$ cat src/rtl/btn_debounce_pulse.sv
// Debounces a raw push-button into a clean level and a one-cycle step pulse.
// Define AUTO_REPEAT_EN to add hold-to-repeat pulses while the button stays pressed.
module btn_debounce_pulse #(
    parameter int SYNC_STAGES     = 2,
    parameter int DEBOUNCE_CYCLES = 4,
    parameter int CNT_W           = 16,
    parameter int REPEAT_DELAY    = 16,
    parameter int REPEAT_PERIOD   = 8
) (
    input  logic       clk,
    input  logic       reset,
    input  logic       btn_in,
    input  logic       en,
    output logic       pulse,
    output logic       level,
    output logic [1:0] state_o
);

    typedef enum logic [1:0] {
        IDLE    = 2'b00,
        PRESS_W = 2'b01,
        HELD    = 2'b10,
        REL_W   = 2'b11
    } state_t;

    localparam logic [CNT_W-1:0] DB_LAST = CNT_W'(DEBOUNCE_CYCLES - 1);

    logic [SYNC_STAGES-1:0] sync;
    logic                   btn_s;
    state_t                 state, state_nx;
    logic [CNT_W-1:0]       cnt, cnt_nx;
    logic                   level_nx;
    logic                   pulse_nx;

`ifdef AUTO_REPEAT_EN
    localparam logic [CNT_W-1:0] RPT_FIRST_LAST  = CNT_W'(REPEAT_DELAY - 1);
    localparam logic [CNT_W-1:0] RPT_PERIOD_LAST = CNT_W'(REPEAT_PERIOD - 1);

    // rpt_run is set once the first repeat has fired, switching to the shorter period
    logic [CNT_W-1:0] rcnt, rcnt_nx;
    logic             rpt_run, rpt_run_nx;
`else
    if (REPEAT_DELAY < 1 || REPEAT_PERIOD < 1) begin : g_repeat_cfg_ignored
    end
`endif

    always_ff @(posedge clk or negedge reset) begin
        if (!reset) begin
            sync <= '0;
        end else begin
            sync <= {sync[SYNC_STAGES-2:0], btn_in};
        end
    end

    assign btn_s = sync[SYNC_STAGES-1];

    always_ff @(posedge clk or negedge reset) begin
        if (!reset) begin
            state <= IDLE;
            cnt   <= '0;
            level <= 1'b0;
            pulse <= 1'b0;
`ifdef AUTO_REPEAT_EN
            rcnt    <= '0;
            rpt_run <= 1'b0;
`endif
        end else begin
            state <= state_nx;
            cnt   <= cnt_nx;
            level <= level_nx;
            pulse <= pulse_nx;
`ifdef AUTO_REPEAT_EN
            rcnt    <= rcnt_nx;
            rpt_run <= rpt_run_nx;
`endif
        end
    end

    // A glitch back to the previous level during either wait state simply abandons the wait.
    always_comb begin
        state_nx = state;
        cnt_nx   = cnt;
        level_nx = level;
        pulse_nx = 1'b0;
`ifdef AUTO_REPEAT_EN
        rcnt_nx    = rcnt;
        rpt_run_nx = rpt_run;
`endif
        case (state)
            IDLE: begin
                if (btn_s) begin
                    state_nx = PRESS_W;
                    cnt_nx   = '0;
                end
            end
            PRESS_W: begin
                if (!btn_s) begin
                    state_nx = IDLE;
                end else if (cnt == DB_LAST) begin
                    state_nx = HELD;
                    level_nx = 1'b1;
                    pulse_nx = en;
`ifdef AUTO_REPEAT_EN
                    rcnt_nx    = '0;
                    rpt_run_nx = 1'b0;
`endif
                end else begin
                    cnt_nx = cnt + 1'b1;
                end
            end
            HELD: begin
                if (!btn_s) begin
                    state_nx = REL_W;
                    cnt_nx   = '0;
                end
`ifdef AUTO_REPEAT_EN
                else if (rcnt == (rpt_run ? RPT_PERIOD_LAST : RPT_FIRST_LAST)) begin
                    pulse_nx   = en;
                    rcnt_nx    = '0;
                    rpt_run_nx = 1'b1;
                end else begin
                    rcnt_nx = rcnt + 1'b1;
                end
`endif
            end
            REL_W: begin
                if (btn_s) begin
                    state_nx = HELD;
                end else if (cnt == DB_LAST) begin
                    state_nx = IDLE;
                    level_nx = 1'b0;
                end else begin
                    cnt_nx = cnt + 1'b1;
                end
            end
            default: begin
                state_nx = IDLE;
            end
        endcase
    end

    assign state_o = state;

endmodule
$ cat config.mk
export PLATFORM = ihp-sg13g2
export DESIGN_NAME = btn_debounce_pulse
export DESIGN_NICKNAME = d
export VERILOG_FILES = /design/src/rtl/btn_debounce_pulse.sv
export SDC_FILE = /design/constraint.sdc
export NUM_CORES = 1
export LEC_CHECK = 0
export BUFFER_PORTS_ARGS = -buffer_cell sg13g2_buf_2
export CAP_MARGIN = 25
export CORE_MARGIN = 17
export CORE_UTILIZATION = 35
export CTS_CLUSTER_SIZE = 6
export DETAILED_ROUTE_END_ITERATION = 12
export PLACE_DENSITY = 0.49
export REMOVE_ABC_BUFFERS = 1
export SLEW_MARGIN = 20
export SYNTH_ARGS = -nofsm -noshare
export SYNTH_HDL_FRONTEND = slang
export SYNTH_SLANG_ARGS = --single-unit
$ cat constraint.sdc
create_clock -name clk -period 3.5 [get_ports clk]
set_input_delay 0.175 -clock clk [delete_from_list [all_inputs] [get_ports clk]]
set_output_delay 0.175 -clock clk [all_outputs]
set_load 0.01 [all_outputs]
* Yosys cells after proc, flatten, opt, wreduce, memory -nomap -nowiden
Index checks and enable logic that the tools add are counted.
Operators by class: $add $sub $neg 1, eq/ne operators 12, mux-type cells 21, reductions and logical operators 5
Operators by type and width (number):
- 16-bit two-way mux | 5
- 16-bit case mux with 4 select lines | 1
- 16-bit by 1-bit adder with 16-bit output (second input constant) | 1
- 16-bit by 2-bit equality test with 1-bit output (second input constant) | 1
- 2-bit two-way mux | 6
- 2-bit != test (second input constant) | 6
- 2-bit case mux with 4 select lines | 1
- 4-bit AND reduction | 2
- 1-bit two-way mux | 7
- 3-bit != test (second input constant) | 2
- 5-bit AND reduction | 1
- 2-bit equality test (second input constant) | 2
- 2-bit by 1-bit equality test with 1-bit output (second input constant) | 1
- 2-bit zero test | 1
- 1-bit case mux with 2 select lines | 1
- 2-bit nonzero test | 1
Storage, ports and cells: register bits 22, bits of input ports 4, word-level logic and storage cells 44

* Logic depth before layout (Yosys ltp)
Gate-level depths: netlist of the first run.
word-level depth 4, mapped depth 8, gate-level depth less buffers 6

* Worst setup path before layout of the first run
No wires, ideal clock.
path type register to register, start register cnt[0], end register cnt[15], library setup time 0.119 ns, data arrival time 1.106 ns, required time 3.381 ns, setup slack 2.275 ns, stages on the path, launching flop included 6, buffers on the path 0, period minus slack after synthesis 1.225 ns, path through dfrbpq_1 > nand4_1 > nor4_2 > and4_1 > o21ai_1 > or2_1
On the way: word-level cells in the longest chain between the ends 4, elaborated cells between the ends (all ways) 6
Ends and longest elaborated chain:
- start: declaration | line 31 | logic [CNT_W-1:0] cnt, cnt_nx;
- start signal: assignment | line 69 | cnt <= cnt_nx;
- 16-bit by 1-bit adder with 16-bit output / 16-bit by 2-bit equality test with 1-bit output (equally long branches)
- 16-bit two-way mux (*) | line 99, 129
- 16-bit two-way mux (on tied branches) | line 127, 97
- 16-bit case mux with 4 select lines (*) | line 89 | case (state)
Mark *: on every way between the ends. The rest lies on a longest branch, timed or not. The select of a mux whose other input is x is not followed. A chain may end at the register's enable or synchronous reset.

* Worst setup path in the final report of the first run
start register cnt[1], end register cnt[14]
The elaborated chain is that of the path after synthesis.

==> metrics.md, run 1 <==
| Metric | Value |
|---|---|
| Status | finished clean |
| First-pass GRT wire length | 6120 microns |
| Initial antenna violation count | 0 |
| Total GRT Usage | 0.04392 |
| Critical path required time | 3.57 ns |
| Top-count cell post-synth | dfrbpq_1 |
| Setup Fix Bufs, Post-CTS | 0 |
| Mapped Cells | 138 |
| Die area | 0.01282 sq mm |
| Die Ht | 113.2 microns |
| Seq cells post-synth | 22 |
| DRC | 0 |
| Top cell type's share of synthesized area | 0.4906 |
| Reg2Reg Setup Slack | 1.98 ns |
| Ranking of synthesized cells by area | dfrbpq_1 49%, nand3_1 4.5%, nand2_1 4.3%, o21ai_1 4.1%, inv_1 3.7% |
| PortBufs | 7 |
| Int Pwr | 490.1 uW |
| Final TNS setup | 0 ns |
| N_taps | 0 |
| Maximum fanout along the worst path | 8 |
| Unrepaired setup endpoints after global routing | false |
| GR Overflow Total | 0 |
| Rows | 20 |
| Hold slack final | 0.07228 ns |
| Number of global-route vias before repair | 1025 |
| N_diodes | 0 |
| Crit Path Class | reg2reg |
| First drt pass iteration count | 4 |
| Launch point of the worst path | cnt[1] |
| Synth Area per Inst | 15.92 sq um |
| Post-Layout Cell Count | 156 |
| Hold Path Depth | 1 |
| Hold Buf Count CTS | 0 |
| Post-route ant nets | 0 |
| Setup violators final | 0 |
| Final GP Congestion | 0.4650 |
| Slew @ Worst Pin | 0.3539 ns |
| Gates resized, CTS repair | 0 |
| Vias | 1013 |
| Lkg Pwr | 229.9 nW |
| Layout cell share with drive strength beyond 1 | 0.1026 |
| Max VDD drop | 2.335 mV |
| Design Power | 675.6 uW |
| Max Buffers Root-to-Sink | 2 |
| Routed WL | 3787 microns |
| Register area | 0.001078 sq mm |
| CTS sink cnt | 22 |
| Final Cycle Share | 0.4346 |
| Placed cell area | 0.002284 sq mm |
| Post-synth top cells | 22 x dfrbpq_1, 15 x inv_1, 13 x nand2_1, 11 x nand3_1, 10 x o21ai_1 |
| Final Skew | 0.007903 ns |
| Part of the power in registers | 0.597 |
| Min Clock Period, post-route | 1.521 ns |
| FF-to-FF End | cnt[14] |
| Core Area | 0.005951 sq mm |
| DIE WIDTH | 113.2 microns |
| R2r worst-path depth | 7 |
| Hold Crit Class | in2reg |
| Multi-input gate area | 996.1 sq um |
| Syn-to-layout area delta | 7.762% |
| Sw power | 185.2 uW |
| CP startpoint kind | register |
| Hold Path End | sync[0] |
| Drt via density | 6.494 |
| H-Tree Depth | 2 |
| Rel. slew slack | 0.8589 |
| Hold wc startpoint | btn_in |
| Initial core utilization | 0.3692 |
| Slack of the critical path | 1.979 ns |
| Max-fanout violation count | 0 |
| Synth Flop Type | dfrbpq_1 |
| IO Pins | 8 |
| Worst r2r src | cnt[1] |
| Post-DR wirelength/cell | 24.28 microns |
| Final Cell Area | 0.002368 sq mm |
| Pin count of the biggest net entering global routing | 9 |
| Worst-Skew Late Latency | 0.19 ns |
| Final Max Tran Viols | 0 |
| Power Density | 285.3 mW/mm^2 |
| Reg clk slew, reported paths | 0.05 ns |
| Nets | 160 |
| Count of different cell masters after synthesis | 24 |
| Critical path arrival | 1.59 ns |
| Combinational share of power | 0.241 |
| Fillcell total | 381 |
| Max-Cap Viols | 0 |
| Util after Layout | 0.3979 |
| Worst slack, placed | 2.008 ns |
| Final HPWL DP | 2823 microns |
| TritonCTS Buffers | 5 |
| Net Sw Frac | 0.2742 |
| Synth area leader | dfrbpq_1 |
| Clock power share | 0.161 |
| Crit path capture type | register |
| Max frequency | 0.6575 GHz |
| Placed Instances | 149 |
| Final Hold Violating Endpoints | 0 |
| CTS tree | done |
| Warnings from Yosys | 1 |
| Seq/Total Area, Yosys | 0.4906 |
| Root Buffer | buf_4 |
| Cell Area, Synth | 0.002197 sq mm |
| Initial DRC count | 83 |
[cells in the final DEF, fill, tap and decap left out]
cell / count
xnor2_1: 1
buf_1: 9
inv_1: 17
and2_1: 2
nand3_1: 11
nor4_1: 5
nor4_2: 3
a21o_1: 3
o21ai_1: 10
buf_2: 7
a22oi_1: 6
mux2_1: 3
nor3_1: 7
buf_4: 5
mux2_2: 1
nand2b_1: 5
nand4_1: 4
or2_1: 2
nand3b_1: 4
or4_1: 3
nor2_1: 7
nand2_1: 13
a21oi_1: 4
dfrbpq_1: 22
and4_1: 2
[final cells by class]
class,instances,area share
multi-input combinational,96,0.4207
clock buffer,5,0.03065
timing repair buffer,16,0.05441
sequential,22,0.4552
inverter,15,0.03448
clock inverter,2,0.004598
[critical path, cell delays in order (launching register included)]
cell and delay [ns]:
dfrbpq_1 0.25, nand3b_1 0.18, nor4_1 0.23, a21o_1 0.27, buf_1 0.22, inv_1 0.11, nand3_1 0.05, nand3_1 0.07
[kinds of logic after synthesis]
group / Yosys count / share of synthesized area
AOI/OAI and AO/OA: 23 / 0.1048
muxes: 4 / 0.03386
xor gates and xnor gates: 1 / 0.006607
DFF: 22 / 0.4906
and+or+nand+nor: 68 / 0.3080
buffers and inverters: 20 / 0.05616
[power by group through the flow]
stage / sequential, mW / combinational (mW) / clock (mW)
CTS: 0.404 / 0.165 / 0.112
global placement: 0.407 / 0.164 / 0
finish: 0.403 / 0.163 / 0.109
global route: 0.406 / 0.183 / 0.121
detailed placement: 0.408 / 0.164 / 0
floorplan: 0.419 / 0.0804 / 0
[how the worst max path moves through the flow]
stage / endpoint / slack, ns
after floorplan: cnt[14] / 2.27
after global placement: cnt[14] / 1.98
after detailed placement: cnt[14] / 2.01
after CTS: cnt[14] / 1.99
after global routing: cnt[14] / 1.87
final: cnt[14] / 1.98
[routing by layer]
layer	GRT usage	wire length, microns	vias to the layer above
Metal1	-	-	541
Metal4	0	40	0
Metal2	0.1033	1990	458
Metal5	0	0	-
Metal3	0.07538	1756	14
[sequential cells by signal (all words and copies together), names as in the netlist]
signal / cells
sync: 2
state_o: 2
pulse: 1
cnt: 16
level: 1
Note: power is estimated with default switching activity, not from simulation.
==> run 2, diff against run 1 <==
==> constraint.sdc (replaced) <==
create_clock -name clk -period 1.54 [get_ports clk]
set_input_delay 0.077 -clock clk [delete_from_list [all_inputs] [get_ports clk]]
set_output_delay 0.077 -clock clk [all_outputs]
set_load 0.01 [all_outputs]
==> run 2 against run 1 <==
  * Worst setup slack lost 1.8 ns
  * Hold slack lost 0.037 ns
  * Clock power grew 130%
  * Die area is the same
  * Global-route usage is the same
  * Sequential share of layout area shrank 0.75 points
  * Combinational power grew 130%
  * Via count shrank 1.3%
  * First-iteration DRC count shrank 28%
  * Core utilization grew 0.67 points
  * Sequential power grew 130%
  * Sequential cell count is the same
  * Critical endpoint is now cnt[2]
==> metrics.md, run 2 (synthesis gave the netlist of run 1 again) <==
| Metric | Value |
|---|---|
| Max VDD drop | 4.408 mV (+89%) |
| DIE WIDTH | 113.2 microns (unchanged) |
| Post-Layout Cell Count | 158 (+1.3%) |
| Vias | 1000 (-1.3%) |
| Final Cell Area | 0.002408 sq mm (+1.7%) |
| Crit path to | cnt[2] |
| CP max-delay cell | a21o_1 |
| Slack of the critical path | 0.1586 ns (-1.820 ns) |
| TritonCTS Buffers | 5 (unchanged) |
| Util after Layout | 0.4046 (+0.006707) |
| R2r worst-path depth | 6 (-1) |
| DRC | 0 (unchanged) |
| N_diodes | 0 (unchanged) |
| Final Skew | 0.005367 ns (-0.002536 ns) |
| Number of global-route vias before repair | 1029 (+0.39%) |
| Worst slack, placed | 0.1663 ns (-1.841 ns) |
| Hold wc startpoint | en |
| Max Buffers Root-to-Sink | 2 (unchanged) |
| Crit path capture type | register |
| Nets | 162 (+1.3%) |
| Max-fanout violation count | 0 (unchanged) |
| CP max stage delay | 0.29 ns (+0.02 ns) |
| Critical path required time | 1.63 ns (-1.94 ns) |
| Unrepaired setup endpoints after global routing | false |
| First-pass GRT wire length | 6105 microns (-0.25%) |
| Reg with most FFs | cnt |
| Post-route ant nets | 0 (unchanged) |
| Initial core utilization | 0.3692 (unchanged) |
| Max-Cap Viols | 0 (unchanged) |
| Rel. slew slack | 0.8864 (+0.02755) |
| Die Ht | 113.2 microns (unchanged) |
| GR Overflow Total | 0 (unchanged) |
| CTS tree | done |
| Slew @ Worst Pin | 0.2848 ns (-0.06909 ns) |
| Final Cycle Share | 0.8970 (+0.4624) |
| CP startpoint kind | register |
| Lkg Pwr | 230.6 nW (+0.30%) |
| Most common cell after layout, fill and taps aside | dfrbpq_1 |
| Most frequent cells in the layout | 22 x dfrbpq_1, 17 x inv_1, 13 x nand2_1 |
| Rows | 20 (unchanged) |
| Hold slack final | 0.03546 ns (-0.03682 ns) |
| Total GRT Usage | 0.04392 (unchanged) |
| Syn-to-layout area delta | 9.579% |
| Core Area | 0.005951 sq mm (unchanged) |
| Hold Crit Class | in2reg |
| PortBufs | 7 (unchanged) |
| Pin count of the biggest net entering global routing | 9 (unchanged) |
| Initial antenna violation count | 0 (unchanged) |
| Root Buffer | buf_4 |
| Crit-path most repeated cell | a21o_1 |
| Max frequency | 0.7239 GHz (+10%) |
| Design Power | 1.554 mW (+130%) |
| Worst r2r src | cnt[1] |
| Number of flip-flops in the largest register | 16 (unchanged) |
| FF-to-FF End | cnt[2] |
| Crit-path cells | nand3b_1 > nor4_1 > a21o_1 > buf_8 > o21ai_1 > a21o_1 |
| Routed WL | 3613 microns (-4.6%) |
| Min Clock Period, post-route | 1.381 ns (-0.1396 ns) |
| Drt via density | 6.329 (-2.5%) |
| Setup violators final | 0 (unchanged) |
| Maximum fanout along the worst path | 8 (unchanged) |
| Hold Buf Count CTS | 1 (+1) |
| Placed Instances | 150 (+0.67%) |
| Reg2Reg Setup Slack | 0.16 ns (-1.82 ns) |
| First drt pass iteration count | 4 (unchanged) |
| Crit Path Class | reg2reg |
| Reg clk slew, reported paths | 0.05 ns (about the same) |
| CTS sink cnt | 22 (unchanged) |
| Worst-Skew Late Latency | 0.19 ns (about the same) |
| Final TNS setup | 0 ns (unchanged) |
| Final GP Congestion | 0.4649 (about the same) |
| Layout cell share with drive strength beyond 1 | 0.1076 (+0.005031) |
| H-Tree Depth | 2 (unchanged) |
| Final HPWL DP | 2671 microns (-5.4%) |
| Initial DRC count | 60 (-28%) |
| Placed cell area | 0.002308 sq mm (+1.0%) |
| N_taps | 0 (unchanged) |
| Final Hold Violating Endpoints | 0 (unchanged) |
| IO Pins | 8 (unchanged) |
| Die area | 0.01282 sq mm (unchanged) |
| Launch point of the worst path | cnt[1] |
| Gates resized, CTS repair | 0 (unchanged) |
| Final Max Tran Viols | 0 (unchanged) |
| Setup Fix Bufs, Post-CTS | 0 (unchanged) |
| Status | finished clean |
| Critical path arrival | 1.47 ns (-0.12 ns) |
| Post-DR wirelength/cell | 22.87 microns (-5.8%) |
| Power Density | 645.5 mW/mm^2 (+130%) |
-- run 2: cell types whose count changed in the layout (fill, tap and decap cells not counted), sizes merged --
cell and change:
dlygate4sd3 +1, buf +1
-- run 2: how the worst min path moves through the flow --
stage              end  slack, ns  depth (start not counted)
2_1_floorplan  sync[0]       0.11                          0
4_1_cts          pulse       0.03                          3
3_5_place_dp   sync[0]       0.17                          1
6_report         pulse       0.04                          3
3_3_place_gp   sync[0]       0.17                          1
5_1_grt          pulse       0.02                          3
-- run 2: worst max-delay path, delay by kind of cell, from the launching register on --
| family | cells | cell delay, ns |
|---|---|---|
| compound gates | 3 | 0.47 |
| simple gates | 2 | 0.42 |
| flops | 1 | 0.25 |
| buf+inv | 1 | 0.14 |
-- run 2: layer usage --
layer / share of wire / global-route usage / wire length, microns
Metal2: 0.53 / 0.1048 / 1921
Metal3: 0.47 / 0.07423 / 1688
Metal4: 0.0011 / 0 / 4
Metal5: 0 / 0 / 0
-- run 2: where the power goes --
part / internal [mW] / switching [mW]
registers: 0.871 / 0.0535
clock network: 0.124 / 0.127
logic: 0.143 / 0.235
total: 1.14 / 0.416
-- run 2: cell type report --
type / count / area [sq um]
clock buffer: 5 / 72.58
clock inverter: 2 / 10.89
fill: 381 / 3544
inverter: 15 / 81.65
multi-input combinational: 96 / 996.1
sequential: 22 / 1078
timing repair buffer: 18 / 168.7
==> run 3, diff against run 2 <==
--- a/config.mk
+++ b/config.mk
@@ -6,12 +6,12 @@
 export NUM_CORES = 1
 export LEC_CHECK = 0
 export BUFFER_PORTS_ARGS = -buffer_cell sg13g2_buf_2
-export CAP_MARGIN = 25
+export CAP_MARGIN = 10
 export CORE_MARGIN = 17
-export CORE_UTILIZATION = 35
+export CORE_UTILIZATION = 50
 export CTS_CLUSTER_SIZE = 6
 export DETAILED_ROUTE_END_ITERATION = 12
-export PLACE_DENSITY = 0.49
+export PLACE_DENSITY = 0.67
 export REMOVE_ABC_BUFFERS = 1
 export SLEW_MARGIN = 20
 export SYNTH_ARGS = -nofsm -noshare
==> constraint.sdc (replaced) <==
create_clock -name clk -period 1.5 [get_ports clk]
set_input_delay 0.075 -clock clk [delete_from_list [all_inputs] [get_ports clk]]
set_output_delay 0.075 -clock clk [all_outputs]
set_load 0.01 [all_outputs]
==> run 3 against run 2 <==
  * Sequential power increased by 3.0%
  * Design area decreased by 1.7%
  * Global-route usage increased by 1.4 points
  * Largest power group unchanged
  * Largest cell class unchanged
  * Combinational power decreased by 3%
  * Highest routed layer unchanged
  * Maximum frequency about the same
  * Clock-buffer cell count unchanged
==> metrics.md, run 3 (synthesis gave the netlist of run 1 again) <==
| Metric | Value |
|---|---|
| CTS sink cnt | 22 (unchanged) |
| Critical path required time | 1.58 ns (-0.05 ns) |
| Design Power | 1.510 mW (-2.9%) |
| DRT Metal2 WL | 2029 microns (+5.6%) |
| N_diodes | 0 (unchanged) |
| Status | finished clean |
| Total GRT Usage | 0.05748 (+0.01355) |
| Max-fanout violation count | 0 (unchanged) |
| Lkg Pwr | 124.9 nW (-46%) |
| Final HPWL DP | 2666 microns (-0.18%) |
| Die Ht | 100.3 microns (-11%) |
| Final GP Congestion | 0.4548 (-2.2%) |
| Post-Layout Cell Count | 158 (unchanged) |
| Final Max Tran Viols | 0 (unchanged) |
| Final TNS setup | 0 ns (unchanged) |
| Most frequent cells in the layout | 22 x dfrbpq_1, 17 x inv_1, 13 x nand2_1, 13 x buf_2, 11 x nand3_1 |
| Power Density | 638.2 mW/mm^2 (-1.1%) |
| Placed cell area | 0.002293 sq mm (-0.63%) |
| Core Area | 0.004226 sq mm (-29%) |
| Unrepaired setup endpoints after global routing | false |
| R2r worst-path depth | 6 (unchanged) |
| Most common cell after layout, fill and taps aside | dfrbpq_1 |
| Initial core utilization | 0.5200 (+0.1508) |
| DIE WIDTH | 100.3 microns (-11%) |
| Initial antenna violation count | 0 (unchanged) |
| Max frequency | 0.7242 GHz (about the same) |
| Critical path arrival | 1.46 ns (about the same) |
| Die area | 0.01006 sq mm (-22%) |
| Final Skew | 0.006066 ns (+0.0006993 ns) |
| CP startpoint kind | register |
| Post-DR wirelength/cell | 23.24 microns (+1.6%) |
| Crit Path Class | reg2reg |
| Post-route ant nets | 0 (unchanged) |
| DRC | 0 (unchanged) |
| Final Cell Area | 0.002366 sq mm (-1.7%) |
| Maximum fanout along the worst path | 8 (unchanged) |
| Drt via density | 6.741 (+6.5%) |
| Worst r2r src | cnt[1] |
| Crit path capture type | register |
| Routed WL | 3672 microns (+1.6%) |
| Max-Cap Viols | 0 (unchanged) |
| Slew @ Worst Pin | 0.2579 ns (-0.02689 ns) |
| Vias | 1065 (+6.5%) |
| Pin count of the biggest net entering global routing | 9 (unchanged) |
| FF-to-FF End | cnt[6] |
| Max Buffers Root-to-Sink | 2 (unchanged) |
| Crit path to | cnt[6] |
| Layout cell share with drive strength beyond 1 | 0.1076 (unchanged) |
| Reg clk slew, reported paths | 0.06 ns (about the same) |
| Launch point of the worst path | cnt[1] |
| Hold Crit Class | in2reg |
| Hold slack final | 0.04203 ns (+0.006570 ns) |
| Syn-to-layout area delta | 7.680% |
| Reg with most FFs | cnt |
| First drt pass iteration count | 4 (unchanged) |
| H-Tree Depth | 2 (unchanged) |
| Setup Fix Bufs, Post-CTS | 0 (unchanged) |
| Metal3 WL | 1458 microns (-14%) |
| GR Overflow Total | 0 (unchanged) |
| Setup violators final | 0 (unchanged) |
| Metal4 wire len | 184 microns (+4500%) |
| Rows | 17 (-15%) |
| CTS tree | done |
| Nets | 162 (unchanged) |
| Number of flip-flops in the largest register | 16 (unchanged) |
| Worst-Skew Late Latency | 0.19 ns (about the same) |
| N_taps | 0 (unchanged) |
| Reg2Reg Setup Slack | 0.12 ns (-0.04 ns) |
| Root Buffer | buf_2 |
| Initial DRC count | 65 (+8.3%) |
| Placed Instances | 150 (unchanged) |
| Min Clock Period, post-route | 1.381 ns (-0.0006480 ns) |
| Gates resized, CTS repair | 0 (unchanged) |
| First-pass GRT wire length | 6271 microns (+2.7%) |
| Final Hold Violating Endpoints | 0 (unchanged) |
| Final Cycle Share | 0.9205 (+0.02349) |
| PortBufs | 7 (unchanged) |
| Max VDD drop | 4.243 mV (-3.8%) |
| IO Pins | 8 (unchanged) |
| Rel. slew slack | 0.8971 (+0.01072) |
| TritonCTS Buffers | 5 (unchanged) |
| Number of global-route vias before repair | 1047 (+1.7%) |
==> run 3: timing repair <==
item                                    CTS  global route
hold buffers                              1             0
hold endpoints to repair                  1             0
endpoints found under the setup margin    0             0
==> run 3: critical path: stages, from the launching register on <==
cell,delay (ns)
dfrbpq_1,0.26
nand3b_1,0.17
nor4_1,0.25
a21o_1,0.29
buf_2,0.16
nor4_1,0.05
nand3b_1,0.09
==> run 3: metrics by stage <==
| stage | utilization | worst slack (ns) |
|---|---|---|
| 2_1_floorplan | - | 0.2689 |
| 3_5_place_dp | 0.5427 | 0.1637 |
| 4_1_cts | 0.5599 | 0.1359 |
| 3_3_place_gp | 0.5427 | 0.2273 |
| 5_1_grt | 0.5599 | 0.00003986 |
| 6_report | 0.5599 | 0.1192 |
==> run 3: metal layers <==
layer	share of wire	track usage	up-vias
Metal5	0	0	-
Metal2	0.55	0.1574	482
Metal1	-	-	545
Metal3	0.40	0.08032	38
Metal4	0.050	0.002506	0
==> run 3: layout make-up <==
cell class / count / area (sq um)
clock buffer: 5 / 45.36
clock inverter: 2 / 10.89
fill: 235 / 1860
sequential: 22 / 1078
inverter: 15 / 81.65
timing repair buffer: 18 / 154.2
multi-input combinational: 96 / 996.1
==> run 3: worst min path at each step <==
stage | slack [ns] | to | from | cells past startpoint
finish | 0.04 | pulse | en | 3
global placement | 0.17 | sync[0] | btn_in | 1
global route | 0.02 | pulse | en | 3
detailed placement | 0.17 | sync[0] | btn_in | 1
CTS | 0.03 | pulse | en | 3
floorplan | 0.11 | sync[0] | btn_in | 0
==> run 3: where the power goes <==
| part | switching [mW] | total [mW] | internal, mW |
|---|---|---|---|
| sequential | 0.0635 | 0.953 | 0.890 |
| clock | 0.120 | 0.191 | 0.0707 |
| combinational | 0.239 | 0.366 | 0.127 |
| total | 0.422 | 1.51 | 1.09 |
